===== src/rtl/lcd_pkg.sv =====
// lcd_pkg: shared states, PCD8544 command constants and init sequence for lcd_frame_ctrl
package lcd_pkg;

    typedef enum logic [2:0] {PWRUP, INIT, IDLE, SETADDR, FETCH, SEND} state_t;
    typedef enum logic [1:0] {TX_IDLE, TX_REQ, TX_WAIT} tx_state_t;

    localparam logic [7:0] CMD_FUNC_EXT    = 8'h21;
    localparam logic [7:0] CMD_VOP_BASE    = 8'h80;
    localparam logic [7:0] CMD_TEMP        = 8'h04;
    localparam logic [7:0] CMD_BIAS        = 8'h14;
    localparam logic [7:0] CMD_FUNC_BASIC  = 8'h20;
    localparam logic [7:0] CMD_DISP_NORMAL = 8'h0C;
    localparam logic [7:0] CMD_SET_Y0      = 8'h40;
    localparam logic [7:0] CMD_SET_X0      = 8'h80;

    localparam int INIT_LEN = 6;
    localparam logic [7:0] INIT_SEQ [0:INIT_LEN-1] = '{
        CMD_FUNC_EXT, CMD_VOP_BASE, CMD_TEMP, CMD_BIAS, CMD_FUNC_BASIC, CMD_DISP_NORMAL
    };

    // The contrast entry carries the VOP value in its low seven bits.
    function automatic logic [7:0] init_byte(input logic [2:0] i, input logic [6:0] vop);
        return INIT_SEQ[i] | ((i == 3'd1) ? {1'b0, vop} : 8'h00);
    endfunction

endpackage


===== src/rtl/lcd_byte_tx.sv =====
// lcd_byte_tx: one-byte enable/ready handshake towards the spi byte engine
module lcd_byte_tx
    import lcd_pkg::*;
(
    input  logic       clk,
    input  logic       nrst,
    input  logic       send,
    input  logic [7:0] tx_byte,
    input  logic       mode,
    input  logic       spi_ready,
    output logic [7:0] spi_data,
    output logic       spi_mode,
    output logic       spi_enable,
    output logic       done
);

    tx_state_t st;

    // Request only while the engine is ready, wait for acceptance, then for completion.
    always_ff @(posedge clk) begin
        if (!nrst) begin
            st         <= TX_IDLE;
            spi_data   <= 8'h00;
            spi_mode   <= 1'b0;
            spi_enable <= 1'b0;
            done       <= 1'b0;
        end else begin
            done <= 1'b0;
            case (st)
                TX_IDLE: if (send && spi_ready) begin
                    spi_data   <= tx_byte;
                    spi_mode   <= mode;
                    spi_enable <= 1'b1;
                    st         <= TX_REQ;
                end
                TX_REQ: if (!spi_ready) begin
                    spi_enable <= 1'b0;
                    st         <= TX_WAIT;
                end
                TX_WAIT: if (spi_ready) begin
                    done <= 1'b1;
                    st   <= TX_IDLE;
                end
                default: st <= TX_IDLE;
            endcase
        end
    end

endmodule


===== src/rtl/lcd_frame_ctrl.sv =====
// lcd_frame_ctrl: Nokia 5110 power-up, init and framebuffer refresh sequencer.
// Define LCD_FRAME_CTRL_AUTO_REFRESH_EN to add a periodic refresh timer (REFRESH_CYCLES).
module lcd_frame_ctrl
    import lcd_pkg::*;
#(
    parameter int         POWERUP_CYCLES = 1000,
    parameter logic [6:0] VOP            = 7'h3F,
    parameter int         FB_BYTES       = 504
`ifdef LCD_FRAME_CTRL_AUTO_REFRESH_EN
    , parameter int       REFRESH_CYCLES = 1_000_000
`endif
) (
    input  logic       clk,
    input  logic       nrst,
    input  logic       start,
    output logic       busy,
    output logic       init_done,
    output logic [8:0] fb_addr,
    input  logic [7:0] fb_data,
    output logic [7:0] spi_data,
    output logic       spi_mode,
    output logic       spi_enable,
    input  logic       spi_ready
);

    state_t      state;
    logic        pending;
    logic [31:0] pwr_cnt;
    logic [2:0]  idx;
    logic        go, send, done, tick, tx_mode;
    logic [7:0]  tx_byte;

`ifdef LCD_FRAME_CTRL_AUTO_REFRESH_EN
    logic [31:0] ref_cnt;

    // Free-running refresh timer, started once the panel is initialised.
    always_ff @(posedge clk) begin
        if (!nrst) ref_cnt <= '0;
        else if (init_done) ref_cnt <= (ref_cnt == 32'(REFRESH_CYCLES - 1)) ? '0 : ref_cnt + 1;
    end

    assign tick = init_done && (ref_cnt == 32'(REFRESH_CYCLES - 1));
`else
    assign tick = 1'b0;
`endif

    // Byte selection; the first address byte is offered straight from IDLE so enable rises one cycle after start.
    always_comb begin
        go      = (state == IDLE) && (start || pending);
        send    = go || ((state == INIT || state == SETADDR || state == SEND) && !done);
        tx_mode = (state == SEND);
        tx_byte = (state == INIT) ? init_byte(idx, VOP) :
                  (state == SEND) ? fb_data :
                  (state == SETADDR && idx == 3'd1) ? CMD_SET_X0 : CMD_SET_Y0;
    end

    // Main sequencer: power-up wait, init commands, address set and frame streaming.
    always_ff @(posedge clk) begin
        if (!nrst) begin
            state     <= PWRUP;
            busy      <= 1'b1;
            init_done <= 1'b0;
            fb_addr   <= '0;
            pending   <= 1'b0;
            pwr_cnt   <= '0;
            idx       <= '0;
        end else begin
            pending <= tick || ((start || pending) && state != IDLE);
            case (state)
                PWRUP: begin
                    if (pwr_cnt == 32'(POWERUP_CYCLES - 1)) state <= INIT;
                    else pwr_cnt <= pwr_cnt + 1;
                end
                INIT: if (done) begin
                    if (idx == 3'(INIT_LEN - 1)) begin
                        idx       <= '0;
                        init_done <= 1'b1;
                        busy      <= 1'b0;
                        state     <= IDLE;
                    end else idx <= idx + 1;
                end
                IDLE: if (go) begin
                    busy  <= 1'b1;
                    state <= SETADDR;
                end
                SETADDR: if (done) begin
                    if (idx == 3'd1) begin
                        idx     <= '0;
                        fb_addr <= '0;
                        state   <= FETCH;
                    end else idx <= idx + 1;
                end
                FETCH: state <= SEND;
                SEND: if (done) begin
                    if (fb_addr == 9'(FB_BYTES - 1)) begin
                        fb_addr <= '0;
                        busy    <= 1'b0;
                        state   <= IDLE;
                    end else begin
                        fb_addr <= fb_addr + 1;
                        state   <= FETCH;
                    end
                end
                default: state <= PWRUP;
            endcase
        end
    end

    lcd_byte_tx u_tx (
        .clk        (clk),
        .nrst       (nrst),
        .send       (send),
        .tx_byte    (tx_byte),
        .mode       (tx_mode),
        .spi_ready  (spi_ready),
        .spi_data   (spi_data),
        .spi_mode   (spi_mode),
        .spi_enable (spi_enable),
        .done       (done)
    );

endmodule


===== config.mk =====
export PLATFORM = asap7
export DESIGN_NAME = lcd_frame_ctrl
export DESIGN_NICKNAME = d
export VERILOG_FILES = /design/src/rtl/lcd_pkg.sv /design/src/rtl/lcd_byte_tx.sv /design/src/rtl/lcd_frame_ctrl.sv
export SDC_FILE = /design/constraint.sdc
export NUM_CORES = 1
export LEC_CHECK = 0
export ABC_AREA = 1
export BUFFER_PORTS_ARGS = -buffer_cell BUFx2_ASAP7_75t_R
export CAP_MARGIN = 5
export CELL_PAD_IN_SITES_DETAIL_PLACEMENT = 1
export CELL_PAD_IN_SITES_GLOBAL_PLACEMENT = 2
export CORE_MARGIN = 1
export CORE_UTILIZATION = 34
export CORNER = BC
export DETAILED_ROUTE_END_ITERATION = 10
export HOLD_SLACK_MARGIN = 5.0
export PLACE_DENSITY_LB_ADDON = 0.2
export SLEW_MARGIN = 20
export SYNTH_ARGS = -nofsm -noshare
export SYNTH_HDL_FRONTEND = slang
export SYNTH_SLANG_ARGS = --single-unit

===== constraint.sdc =====
# times in ps, capacitances in fF
create_clock -name clk -period 230 [get_ports clk]
set_input_delay 46 -clock clk [delete_from_list [all_inputs] [get_ports clk]]
set_output_delay 46 -clock clk [all_outputs]
set_load 5 [all_outputs]

===== asap7_excerpts/config.mk =====
# Excerpt of asap7/config.mk
# The design's config.mk overrides what is set with ?=.
export DONT_USE_CELLS          = *x1p*_ASAP7* *xp*_ASAP7*
export DONT_USE_CELLS          += SDF* ICG*
export MIN_ROUTING_LAYER       ?= M2
export MIN_CLK_ROUTING_LAYER   ?= M4
export MAX_ROUTING_LAYER       ?= M7

===== asap7_excerpts/tech.lef =====
# Excerpt of asap7/lef/asap7_tech_1x_201209.lef
LAYER M2
  TYPE ROUTING ;
  DIRECTION HORIZONTAL ;
  WIDTH 0.018 ;
  PITCH 0.045 0.036 ;
END M2
LAYER M3
  TYPE ROUTING ;
  DIRECTION VERTICAL ;
  PITCH 0.036 ;
  WIDTH 0.018 ;
END M3
LAYER M4
  TYPE ROUTING ;
  DIRECTION HORIZONTAL ;
  PITCH 0.048 ;
  WIDTH 0.024 ;
END M4
LAYER M5
  TYPE ROUTING ;
  DIRECTION VERTICAL ;
  PITCH 0.048 ;
  WIDTH 0.024 ;
END M5
LAYER M6
  TYPE ROUTING ;
  DIRECTION HORIZONTAL ;
  PITCH 0.064 ;
  WIDTH 0.032 ;
END M6
LAYER M7
  TYPE ROUTING ;
  DIRECTION VERTICAL ;
  PITCH 0.064 ;
  WIDTH 0.032 ;
  TYPE ROUTING ;
  DIRECTION VERTICAL ;
END M7
# Excerpt of asap7/lef/asap7sc7p5t_28_R_1x_220121a.lef
SITE asap7sc7p5t
  CLASS CORE ;
  SIZE 0.054 BY 0.270 ;
END asap7sc7p5t

===== asap7_excerpts/setRC.tcl =====
# Excerpt of asap7/setRC.tcl
# Resistance in kohm and capacitance in fF, per um of wire. Final timing uses extracted values instead.
set_layer_rc -layer M2 -resistance 4.62311E-02 -capacitance 1.84542E-01
set_layer_rc -layer M3 -resistance 3.63251E-02 -capacitance 1.53955E-01
set_layer_rc -layer M4 -resistance 2.03083E-02 -capacitance 1.89434E-01
set_layer_rc -layer M5 -resistance 1.93005E-02 -capacitance 1.71593E-01
set_layer_rc -layer M6 -resistance 1.18619E-02 -capacitance 1.76146E-01
set_layer_rc -layer M7 -resistance 1.25311E-02 -capacitance 1.47030E-01
set_wire_rc -signal -resistance 3.23151E-02 -capacitance 1.73323E-01
set_wire_rc -clock -resistance 5.13971E-02 -capacitance 1.44549E-01

===== asap7_excerpts/cells.lib =====
/* Excerpt of the cell library that the flow read, with its values unchanged. It holds, for a
   selection of cell families, the type with the most total area after synthesis (run 1). It also
   covers part of the worst setup path after layout (run 1). Some of that path's arcs have their
   delay table, in full. Units and nominal conditions, the same in each file, are given once.
   Everything else is left out. */
/* asap7/lib/NLDM/asap7sc7p5t_AO_RVT_FF_nldm_211120.lib.gz */
library (asap7sc7p5t_AO_RVT_FF_nldm_211120) {
  delay_model : table_lookup;
  capacitive_load_unit (1,ff);
  leakage_power_unit : "1pW";
  time_unit : "1ps";
  voltage_unit : "1V";
  nom_temperature : 0;
  nom_voltage : 0.77;
  operating_conditions (PVT_0P77V_0C) {
    process : 1;
    temperature : 0;
    voltage : 0.77;
  }
  cell (AOI21x1_ASAP7_75t_R) {
    area : 0.11664;
    leakage_power () {
      value : 80.7926;
    }
    pin (Y) {
      direction : output;
      function : "(!A1 * !B) + (!A2 * !B)";
    }
    pin (A1) {
      direction : input;
      capacitance : 1.23979;
      rise_capacitance : 1.22328;
      fall_capacitance : 1.23979;
    }
    pin (A2) {
      direction : input;
      capacitance : 1.08977;
      rise_capacitance : 1.08884;
      fall_capacitance : 1.08977;
    }
    pin (B) {
      direction : input;
      capacitance : 1.24162;
      rise_capacitance : 1.24162;
      fall_capacitance : 1.23913;
    }
  }
}
/* asap7/lib/NLDM/asap7sc7p5t_INVBUF_RVT_FF_nldm_220122.lib.gz */
library (asap7sc7p5t_INVBUF_RVT_FF_nldm_211120) {
  cell (INVx1_ASAP7_75t_R) {
    area : 0.04374;
    leakage_power () {
      value : 32.6162;
    }
    pin (Y) {
      direction : output;
      function : "!A";
    }
    pin (A) {
      direction : input;
      capacitance : 0.683716;
      rise_capacitance : 0.683678;
      fall_capacitance : 0.683716;
    }
  }
}
/* asap7/lib/NLDM/asap7sc7p5t_SIMPLE_RVT_FF_nldm_211120.lib.gz */
library (asap7sc7p5t_SIMPLE_RVT_FF_nldm_250407) {
  lu_table_template (delay_template_7x7) {
    variable_1 : input_net_transition;
    variable_2 : total_output_net_capacitance;
  }
  cell (NAND2x1_ASAP7_75t_R) {
    area : 0.08748;
    cell_leakage_power : 73.0228;
    leakage_power () {
      value : 73.0228;
    }
    pin (Y) {
      direction : output;
      function : "(!A) + (!B)";
    }
    pin (A) {
      direction : input;
      capacitance : 1.07898;
      rise_capacitance : 1.07898;
      fall_capacitance : 1.04531;
    }
    pin (B) {
      direction : input;
      capacitance : 1.08055;
      rise_capacitance : 1.07894;
      fall_capacitance : 1.08055;
    }
  }
  cell (NAND2x2_ASAP7_75t_R) {
    area : 0.1458;
    pin (Y) {
      direction : output;
      function : "(!A) + (!B)";
      timing () {
        related_pin : "A";
        timing_sense : negative_unate;
        timing_type : combinational;
        cell_rise (delay_template_7x7) {
          index_1 ("5, 10, 20, 40, 80, 160, 320");
          index_2 ("1.44, 2.88, 5.76, 11.52, 23.04, 46.08, 92.16");
          values ( \
            "7.70223, 9.71987, 13.6363, 21.3366, 36.6264, 67.135, 128.084", \
            "9.34862, 11.3785, 15.3199, 23.0438, 38.3531, 68.8662, 129.848", \
            "12.2252, 14.6549, 18.7669, 26.515, 41.8539, 72.3806, 133.367", \
            "16.3774, 19.5022, 24.8643, 33.517, 48.88, 79.4439, 140.475", \
            "22.4811, 26.5498, 33.5988, 44.9362, 62.9085, 93.5507, 154.657", \
            "31.7285, 37.1278, 46.3945, 61.2255, 84.9883, 121.485, 183.076", \
            "46.8582, 53.7978, 65.5195, 85.1937, 116.415, 164.683, 238.864" \
          );
        }
      }
    }
    pin (A) {
      direction : input;
      capacitance : 2.09909;
      rise_capacitance : 2.09909;
      fall_capacitance : 2.03619;
    }
    pin (B) {
      direction : input;
      capacitance : 2.22176;
      rise_capacitance : 2.21795;
      fall_capacitance : 2.22176;
    }
  }
  cell (NOR2x1_ASAP7_75t_R) {
    area : 0.08748;
    cell_leakage_power : 45.8729;
    leakage_power () {
      value : 45.8729;
    }
    pin (Y) {
      direction : output;
      function : "(!A * !B)";
    }
    pin (A) {
      direction : input;
      capacitance : 1.08944;
      rise_capacitance : 1.05275;
      fall_capacitance : 1.08944;
    }
    pin (B) {
      direction : input;
      capacitance : 1.10419;
      rise_capacitance : 1.10419;
      fall_capacitance : 1.10223;
    }
  }
  cell (NOR2x2_ASAP7_75t_R) {
    area : 0.1458;
    pin (Y) {
      direction : output;
      function : "(!A * !B)";
      timing () {
        related_pin : "B";
        timing_sense : negative_unate;
        timing_type : combinational;
        cell_fall (delay_template_7x7) {
          index_1 ("5, 10, 20, 40, 80, 160, 320");
          index_2 ("1.44, 2.88, 5.76, 11.52, 23.04, 46.08, 92.16");
          values ( \
            "5.86813, 7.70801, 11.1926, 17.9782, 31.4243, 58.2218, 111.784", \
            "7.20706, 9.18673, 12.7118, 19.545, 33.0224, 59.8424, 113.377", \
            "8.93499, 11.553, 15.7468, 22.679, 36.2024, 63.0602, 116.682", \
            "11.2469, 14.6501, 20.1329, 28.7236, 42.6161, 69.531, 123.135", \
            "14.3224, 18.793, 26.023, 37.358, 54.6758, 82.4575, 136.105", \
            "18.4472, 24.3319, 33.7411, 48.7668, 71.5415, 106.529, 162.142", \
            "23.7494, 31.6237, 44.0818, 63.6772, 93.9787, 140.067, 210.148" \
          );
        }
      }
    }
    pin (A) {
      direction : input;
      capacitance : 2.10831;
      rise_capacitance : 2.03878;
      fall_capacitance : 2.10831;
    }
    pin (B) {
      direction : input;
      capacitance : 2.22658;
      rise_capacitance : 2.22658;
      fall_capacitance : 2.22236;
    }
  }
}
/* asap7/lib/NLDM/asap7sc7p5t_SEQ_RVT_FF_nldm_220123.lib */
library (asap7sc7p5t_SEQ_RVT_FF_nldm_220123) {
  cell (DFFHQNx1_ASAP7_75t_R) {
    area : 0.2916;
    leakage_power () {
      value : 150.698;
    }
    pin (QN) {
      direction : output;
      function : "IQN";
    }
    pin (CLK) {
      direction : input;
      capacitance : 0.52201;
      rise_capacitance : 0.517449;
      fall_capacitance : 0.52201;
    }
    pin (D) {
      direction : input;
      capacitance : 0.62135;
      rise_capacitance : 0.62135;
      fall_capacitance : 0.619256;
    }
    ff (IQN,IQNN) {
      clocked_on : "CLK";
      next_state : "!D";
    }
  }
}

* Cells and area after synthesis (run 1), for the excerpt's cell types
Cells by type:
- DFFHQNx1 | count 63, area of all instances 18.371 sq um
- NAND2x1 | count 89, area of all instances 7.786 sq um
- AOI21x1 | count 55, area of all instances 6.415 sq um
- NOR2x1 | count 55, area of all instances 4.811 sq um
- INVx1 | count 73, area of all instances 3.193 sq um
- NAND2x2 | count 6, area of all instances 0.875 sq um
- NOR2x2 | count 5, area of all instances 0.729 sq um
- types not in the excerpt (27) | count 188, area of all instances 20.981 sq um
- total | count 534, area of all instances 63.161 sq um

* Cell delays on the worst setup path of the routed design (run 1)
Extracted parasitics: loads include the wires, and delays are computed at the effective capacitance, not at the whole load.
Launch: path kind reg-to-reg, launch clock arrival 47.1 ps
Arc by arc:
- DFFHQNx1 | arc CLK->QN, transitions rise->rise, wire delay to the input 0.0 ps, slew at the input 17.6 ps, load 6.99 fF, cell delay 58.4 ps
- NOR2x2 | arc B->Y, transitions rise->fall, wire delay to the input 0.4 ps, slew at the input 50.3 ps, load 3.44 fF, cell delay 16.7 ps
- NAND2x2 | arc A->Y, transitions fall->rise, wire delay to the input 0.3 ps, slew at the input 20.4 ps, load 8.87 fF, cell delay 22.8 ps
- NOR2x2 | arc B->Y, transitions rise->fall, wire delay to the input 0.8 ps, slew at the input 33.9 ps, load 9.00 fF, cell delay 22.3 ps
- NAND2x2 | arc A->Y, transitions fall->rise, wire delay to the input 2.0 ps, slew at the input 32.9 ps, load 4.43 fF, cell delay 20.2 ps
- NOR2x1 | arc B->Y, transitions rise->fall, wire delay to the input 0.8 ps, slew at the input 24.2 ps, load 3.32 fF, cell delay 17.5 ps
- XOR2x2 | arc A->Y, transitions fall->rise, wire delay to the input 0.2 ps, slew at the input 22.2 ps, load 1.12 fF, cell delay 27.4 ps
- NAND2x1 | arc A->Y, transitions rise->fall, wire delay to the input 0.1 ps, slew at the input 8.1 ps, load 1.17 fF, cell delay 7.2 ps
- AOI21x1 | arc A2->Y, transitions fall->rise, wire delay to the input 0.1 ps, slew at the input 13.2 ps, load 0.84 fF, cell delay 9.7 ps
End of the path: data arrival time 254.0 ps, required time 265.2 ps, path slack 11.2 ps

==> results of run 1 <==
==> report_power, final <==
part           switching (W)  internal, W  total (W)
clock               0.000183     0.000194   0.000378
combinational       0.000340     0.000175   0.000515
sequential         0.0000328     0.000470   0.000503
total               0.000557     0.000839    0.00140
==> metrics by stage <==
stage          std cells  setup WS (ps)  util, %
3_5_place_dp         668           15.6     37.4
3_3_place_gp         668           18.4     37.4
6_report             684           11.2     38.5
2_1_floorplan        534           24.7        -
5_1_grt              684           2.44     38.5
4_1_cts              684           11.8     38.5
==> how the worst max path moves through the flow <==
stage / to / cells after the start / slack (ps)
finish: pwr_cnt[21] / 8 / 11
global route: pwr_cnt[21] / 8 / 2
CTS: pwr_cnt[21] / 8 / 12
detailed placement: pwr_cnt[21] / 8 / 16
global placement: pwr_cnt[21] / 8 / 18
floorplan: u_tx.spi_data[3] / 8 / 25
==> Yosys cell counts (all sizes together) (2+ instances only) <==
cell / count
AND2: 19
AND3: 28
AND4: 2
AO21: 29
AO32: 2
AOI21: 55
BUF: 22
DFFHQN: 63
INV: 76
NAND2: 95
NAND3: 9
NOR2: 60
NOR3: 8
OA21: 13
OA211: 3
OAI21: 26
OR2: 2
XOR2: 15
==> critical path: stages, from the launching register on <==
cell and delay (ps):
DFFHQNx1 58, NOR2x2 17, NAND2x2 23, NOR2x2 22, NAND2x2 20, NOR2x1 18
XOR2x2 27, NAND2x1 7, AOI21x1 10
==> layout make-up <==
type                    count  area, sq um  area share [%]
well taps                 100         2.92            4.14
clock buffers              11         1.59            2.25
inverters                  76         3.40            4.82
multi-input cells         373         39.1            55.5
clock inverters             5        0.437           0.620
flip-flops and latches     63         18.4            26.1
repair buffers             56         4.67            6.62
==> cell families after synthesis <==
| group | count (synthesis) |
|---|---|
| AO/OA/AOI/OAI | 132 |
| XOR/XNOR | 16 |
| buffers and inverters | 98 |
| flip-flops | 63 |
| AND/OR/NAND/NOR | 225 |
==> sequential cells by signal, summed over array words and instances, names as in the netlist <==
register	cells
pending	1
fb_addr	9
state	3
busy	1
init_done	1
pwr_cnt	32
u_tx.st	2
u_tx.done	1
idx	3
u_tx.spi_data	8
u_tx.spi_enable	1
u_tx.spi_mode	1
==> routing by layer <==
metal  track usage (%)  share of wire, %  up-vias
M7                   0                 0        -
M6                   0                 0        0
M5                2.13               2.5        0
M4                1.56               3.1       28
M3                14.1                50       77
M2                14.6                44     2309
M1                   -                 -     1790
==> results.md, run 1 <==
- CTS tree: built
- Yosys top cell by area: DFFHQNx1
- Layout net count: 591
- Arr. time, crit path: 254 ps
- Worst hold margin: 12.5 ps
- Status: complete, no violations
- Vias/cell: 6.15
- Vias in the first global route: 4,525
- Max Cap Viol: 0
- Fin. Hold Viols: 0
- Max-slew violations: 0
- Fin crit share: 95.1%
- CP startpoint: pwr_cnt[1]
- Hold path depth: 2
- DP Area: 68.5 sq um
- Worst setup SP type: register
- CTS max path bufs: 2
- Yosys warnings: 1
- Setup Fix Bufs, Post-CTS: 0
- Simple-Gate Fraction of Synth Area: 34.9%
- Final min period: 219 ps
- Synth Instances: 534
- CTS clk-pin slew, worst paths: 18 ps
- Pre-Repair DR Iteration Count: 2
- Starting density of the core: 34.5%
- Worst EP required: 265 ps
- Pwr Total: 0.00140 W
- Max Clock Freq: 4570 MHz
- IO Pins: 33
- RD Place Congestion: 0.527
- Post-Layout Inst Area: 70.5 sq um
- M4 wire len: 40 um
- Core Box Area: 183 sq um
- Clk_skew: 2.85 ps
- Max-slew headroom: 78.3%
- Die H: 15.6 um
- Pleak: 44.4 nW
- Drt wl/cell: 1.86 um
- Clk sinks: 63
- Syn Nets: 546
- Critical Path Sink Type: register
- Reg-to-Reg End: pwr_cnt[21]
- Slew @ Worst Pin: 69.3 ps
- Ys flop type: DFFHQNx1
- Cts hold-fix bufs: 0
- Final setup TNS: 0 ps
- Xor and xnor area share after synthesis: 4.06%
- Share of the synthesized area in the top cell type: 29.1%
- Netlist cell types: 34
- GRT Util Overall: 6.69%
- Root buf cell: BUFx4
- RSZ-0062 raised after global routing: false
- Ys async rst share: 0%
- FF-to-FF setup slack: 11 ps
- Worst reg-to-reg path cell count: 8
- Worst VDD drop: 5.58 mV
- CP Max Fanout: 6
- M2 Wirelength: 556 um
- Hold_sp: spi_ready
- Adder-cell area share of the yosys netlist: 0%
- Most frequent cells in the layout: 89 x NAND2x1, 73 x INVx1, 63 x DFFHQNx1
- Layout cell share with drive strength beyond 1: 24.3%
- Fillers: 1,168
- Detailed-route DRC error count: 0
- Htree depth: 3
- PD cells: 19,800 mW/mm^2
- Synth top area cells: DFFHQNx1 29%, NAND2x1 12%, AOI21x1 10%
- M3 wire len: 641 um
- Commonest non-fill, non-tap cell in the layout: NAND2x1
- Global-route wire length before repair: 2.10 mm
- DRT iter0 DRCs: 80
- Die footprint: 244 sq um
- Compound-gate portion of the synthesized area: 22.9%
- # diodes: 0
- Syn_area_per_cell: 0.118 sq um
- Clock insertion delay at the later pin of the skew report: 48 ps
- Critical path type: register to register
- # setup viols final: 0
- IO Port Bufs: 32
- Number of placement rows: 50
- WL final: 1.27 mm
- CTS-repair resized insts: 0
- Aggregate global routing overflow: 0
- Seq/Total Area, Yosys: 29.1%
- Hold Path Class: input port to register
- Via count: 4,204
- Synthesis-stage register bit count: 63
- Clock buffer count from CTS: 9
- Largest family of logic cells by synthesized area: simple AND/OR/NAND/NOR gates
- Synth-to-Final Area Change: 11.6%
- Die X-Extent: 15.6 um
- FF-to-FF Start: pwr_cnt[1]
- Post-Syn Area: 63.2 sq um
- Hold path endpoint: u_tx.done
- ANT nets after route: 0
- Largest net degree at the start of global routing: 29
- Post-DP HPWL: 961 um
Note: power is estimated with default switching activity, not from simulation.
==> inputs of run 2 (changes only) <==
--- a/config.mk
+++ b/config.mk
@@ -10,6 +10,7 @@
 export CAP_MARGIN = 5
 export CELL_PAD_IN_SITES_DETAIL_PLACEMENT = 1
 export CELL_PAD_IN_SITES_GLOBAL_PLACEMENT = 2
+export CORE_ASPECT_RATIO = 1.5
 export CORE_MARGIN = 1
 export CORE_UTILIZATION = 34
 export CORNER = BC
==> results.md, run 2 (synthesis results as in run 1) <==
- Cts hold-fix bufs: 0
- Htree depth: 3
- Synth-to-Final Area Change: 14.3%
- Core Util, Final: 39.6%
- Setup Fix Bufs, Post-CTS: 0
- Hold Path Class: input port to register
- CP top delay family: simple AND/OR/NAND/NOR gates
- Critical Path Sink Type: register
- # diodes: 0
- Layout cell share with drive strength beyond 1: 24.7%
- CP peak stage delay: 52 ps
- Number of placement rows: 61
- Detailed-route DRC error count: 0
- Clk sinks: 63
- Layout net count: 594
- DP Area: 69.5 sq um
- RD Place Congestion: 0.533
- Vias/cell: 6.00
- Critical path type: register to register
- Root buf cell: BUFx4
- Final min period: 218 ps
- Clock insertion delay at the later pin of the skew report: 47 ps
- CTS max path bufs: 2
- Biggest register: pwr_cnt
- Die X-Extent: 13.1 um
- Worst VDD drop: 8.62 mV
- IO Port Bufs: 32
- Starting density of the core: 34.6%
- RSZ-0062 raised after global routing: false
- Critical-path cell list: INVx2 -> NAND2x1 -> NOR2x1 -> NAND2x1 -> AND2x2 -> NOR2x1 -> BUFx3 -> OAI21x1 -> NAND2x1 -> AOI21x1
- IO Pins: 33
- Status: complete, no violations
- Final setup TNS: 0 ps
- Drt wl/cell: 1.89 um
- Crit-path slowest cell: DFFHQNx1
- CTS tree: built
- Crit-path most repeated cell: NAND2x1
- Max-slew headroom: 61.7%
- Worst EP required: 265 ps
- Largest register FFs: 32
- Vias in the first global route: 4,575
- Buffers & Inverters on Critical Path: 2
- Core Box Area: 182 sq um
- GRT Util Overall: 6.94%
- WL final: 1.34 mm
- Clk_skew: 2.87 ps
- Fin crit share: 94.7%
- ANT nets after route: 0
- Die H: 18.7 um
- Max-slew violations: 0
- Pwr Total: 0.00150 W
- Leading registers by flop count: pwr_cnt x32, fb_addr x9, u_tx.spi_data x8
- Post-Layout Inst Area: 72.2 sq um
- Max Clock Freq: 4590 MHz
- Fin. Hold Viols: 0
- Fillers: 1,184
- FF-to-FF setup slack: 12 ps
- Via count: 4,254
- Pleak: 45.6 nW
- CP Max Fanout: 9
- DRT iter0 DRCs: 70
- PD cells: 20,700 mW/mm^2
- Commonest non-fill, non-tap cell in the layout: NAND2x1
- Die footprint: 245 sq um
- Slew @ Worst Pin: 123 ps
- Aggregate global routing overflow: 0
- Arr. time, crit path: 253 ps
- CTS-repair resized insts: 0
- Clock buffer count from CTS: 9
- Post-DP HPWL: 1.07 mm
- # setup viols final: 0
- Max Cap Viol: 0
- Worst setup SP type: register
- CTS clk-pin slew, worst paths: 17 ps
- Most frequent cells in the layout: 89 x NAND2x1, 73 x INVx1, 63 x DFFHQNx1
- Global-route wire length before repair: 2.17 mm
- Largest net degree at the start of global routing: 27
- Pre-Repair DR Iteration Count: 3
run 2: changes by cell type in the layout (fill, tap and decap cells not counted), sizes merged:
cell / previous run / this run
BUF: 67 / 74
INV: 81 / 77
run 2: final timing paths:
check	from	endpoint	cells after the start
max	state[0]	fb_addr[3]	10
min	spi_ready	u_tx.done	2
max reg2reg	state[0]	fb_addr[3]	10
min reg2reg	pwr_cnt[3]	pwr_cnt[3]	1
run 2: stage by stage:
| stage | setup slack, ps | cells | hold WS (ps) |
|---|---|---|---|
| 6_report | 12.3 | 709 | 14.0 |
| 5_1_grt | 3.22 | 709 | 11.7 |
| 2_1_floorplan | 24.7 | 534 | 37.7 |
| 4_1_cts | 14.1 | 709 | 13.0 |
| 3_5_place_dp | 14.7 | 693 | 39.4 |
| 3_3_place_gp | 16.5 | 693 | 38.9 |
run 2: final cells by class:
type,instances,area (sq um),share of cell area [%]
multi-input combinational,373,39.1,54.2
sequential,63,18.4,25.5
clock buffer,15,2.61,3.62
tap,122,3.56,4.93
clock inverter,1,0.0729,0.101
inverter,76,3.40,4.71
timing repair buffer,59,5.04,6.99
run 2: power by group:
part           total [W]  switching (W)  internal, W  leakage, nW
Clock           0.000478       0.000169     0.000308         2.42
Combinational   0.000515       0.000341     0.000174         32.9
Sequential      0.000504      0.0000335     0.000470         10.3
Total            0.00150       0.000544     0.000953         45.6
run 2: layer usage:
layer	share of wire (%)	routed length, um	vias to the layer above	GRT usage, %
M1	-	-	1796	-
M2	35	464	2356	11.9
M3	60	798	75	17.5
M4	2.8	38	25	1.37
M5	2.7	36	2	2.34
M6	0	0	0	0
M7	0	0	-	0
==> inputs of run 3 (changes only) <==
--- a/config.mk
+++ b/config.mk
@@ -12,11 +12,12 @@
 export CELL_PAD_IN_SITES_GLOBAL_PLACEMENT = 2
 export CORE_ASPECT_RATIO = 1.5
 export CORE_MARGIN = 1
-export CORE_UTILIZATION = 34
+export CORE_UTILIZATION = 40
 export CORNER = BC
 export DETAILED_ROUTE_END_ITERATION = 10
 export HOLD_SLACK_MARGIN = 5.0
 export PLACE_DENSITY_LB_ADDON = 0.2
+export REMOVE_ABC_BUFFERS = 1
 export SLEW_MARGIN = 20
 export SYNTH_ARGS = -nofsm -noshare
 export SYNTH_HDL_FRONTEND = slang
==> results.md, run 3 (synthesis results as in run 1) <==
- Status: complete, no violations
- Die footprint: 213 sq um
- Buffers & Inverters on Critical Path: 0
- Via count: 4,293
- Fin. Hold Viols: 0
- Arr. time, crit path: 255 ps
- Clk_skew: 2.91 ps
- IO Port Bufs: 32
- PD cells: 19,600 mW/mm^2
- Worst EP required: 267 ps
- CTS-repair resized insts: 0
- Synth-to-Final Area Change: 12.3%
- IO Pins: 33
- Detailed-route DRC error count: 0
- Max-slew violations: 0
- Setup ws final: 11.9 ps
- CTS tree: built
- Top layer in use: M5
- Setup Fix Bufs, Post-CTS: 0
- FF-to-FF setup slack: 12 ps
- Hold_sp: spi_ready
- Pre-Repair DR Iteration Count: 3
- Hold Path Class: input port to register
- Final setup TNS: 0 ps
- GRT Util Overall: 7.81%
- Leading registers by flop count: pwr_cnt x32, fb_addr x9, u_tx.spi_data x8
- Drt wl/cell: 1.82 um
- Multi-input logic area: 39.1 sq um
- Clock buffer count from CTS: 9
- Worst VDD drop: 6.66 mV
- CTS clk-pin slew, worst paths: 17 ps
- Worst setup SP type: register
- Die X-Extent: 12.3 um
- Hold path endpoint: u_tx.done
- Core Util, Final: 45.9%
- Max-slew headroom: 69.2%
- CTS max path bufs: 2
- Vias/cell: 6.15
- Layout cell share with drive strength beyond 1: 24.6%
- ANT nets after route: 0
- Crit-path slowest cell: DFFHQNx1
- RSZ-0062 raised after global routing: false
- Root buf cell: BUFx4
- Post-DP HPWL: 1.00 mm
- Htree depth: 3
- Number of placement rows: 56
- M3 wire len: 751 um
- Largest net degree at the start of global routing: 27
- DRT iter0 DRCs: 54
- # setup viols final: 0
- RD Place Congestion: 0.538
- M2 Wirelength: 439 um
- Global-route wire length before repair: 2.12 mm
- Critical Path Sink Type: register
- Vias in the first global route: 4,535
- Sequential cell area: 18.4 sq um
- M4 wire len: 49 um
- Die H: 17.4 um
- Fin crit share: 94.8%
- Pleak: 44.3 nW
- CP Max Fanout: 6
- Fillers: 1,093
- Clk sinks: 63
- Hold path depth: 2
- Largest register FFs: 32
- CP top delay family: simple AND/OR/NAND/NOR gates
- Cts hold-fix bufs: 0
- Layout net count: 593
- Critical-path cell list: NOR2x2 -> NAND2x2 -> NOR2x2 -> NAND2x2 -> NOR2x1 -> XOR2x2 -> NAND2x1 -> AOI21x1
- Slew @ Worst Pin: 98.7 ps
- Commonest non-fill, non-tap cell in the layout: NAND2x1
- Reg-to-Reg End: pwr_cnt[21]
- Aggregate global routing overflow: 0
- Worst reg-to-reg path cell count: 8
- Max Cap Viol: 0
- Final min period: 218 ps
- CP peak stage delay: 58 ps
- FF-to-FF Start: pwr_cnt[0]
- WL final: 1.27 mm
- Most frequent cells in the layout: 89 x NAND2x1, 73 x INVx1, 63 x DFFHQNx1
- Core Box Area: 154 sq um
- Place WS: 12.5 ps
- # diodes: 0
- Biggest register: pwr_cnt
- Starting density of the core: 40.9%
- Max Clock Freq: 4580 MHz
- Critical path type: register to register
- Clock insertion delay at the later pin of the skew report: 48 ps
run 3: worst register-to-register path, delay by kind of cell, from the launching register on:
kind	cells	stage delay, ps
DFF	1	58
xor gates and xnor gates	1	28
and+or+nand+nor	6	113
AOI/OAI and AO/OA	1	10
run 3: per-layer routing:
layer | vias to the layer above | track usage (%)
M4 | 27 | 2.26
M3 | 96 | 18.7
M1 | 1794 | -
M2 | 2376 | 14.3
M5 | 0 | 2.12
M7 | - | 0
M6 | 0 | 0
run 3: per-stage QoR:
stage | power (W) | instance area [sq um] | instances | hold WS [ps]
floorplan | 0.000896 | 60.9 | 512 | 37.6
global placement | 0.00103 | 68.9 | 682 | 39.2
detailed placement | 0.00104 | 68.9 | 682 | 39.5
CTS | 0.00140 | 70.9 | 698 | 12.0
global route | 0.00144 | 70.9 | 698 | 11.2
finish | 0.00139 | 70.9 | 698 | 14.4
run 3: how the worst max path moves through the flow:
stage / from / end / slack [ps] / cells past startpoint
floorplan: pwr_cnt[0] / pwr_cnt[2] / -42 / 8
global placement: pwr_cnt[0] / pwr_cnt[21] / 15 / 8
detailed placement: pwr_cnt[0] / pwr_cnt[23] / 13 / 8
CTS: pwr_cnt[0] / pwr_cnt[23] / 11 / 8
global route: state[0] / fb_addr[3] / 2 / 10
finish: pwr_cnt[0] / pwr_cnt[21] / 12 / 8
run 3: layout make-up:
cell class	instances	share of cell area, %
timing repair buffer	58	6.66
inverter	76	4.79
multi-input combinational	373	55.2
clock inverter	3	0.350
tap	112	4.61
clock buffer	13	2.51
sequential	63	25.9
run 3: where the power goes:
part / total [W] / switching, W / internal [W] / leakage [nW]
registers: 0.000505 / 0.0000347 / 0.000470 / 10.3
logic: 0.000510 / 0.000337 / 0.000173 / 32.3
clock network: 0.000375 / 0.000171 / 0.000204 / 1.68
total: 0.00139 / 0.000543 / 0.000848 / 44.3
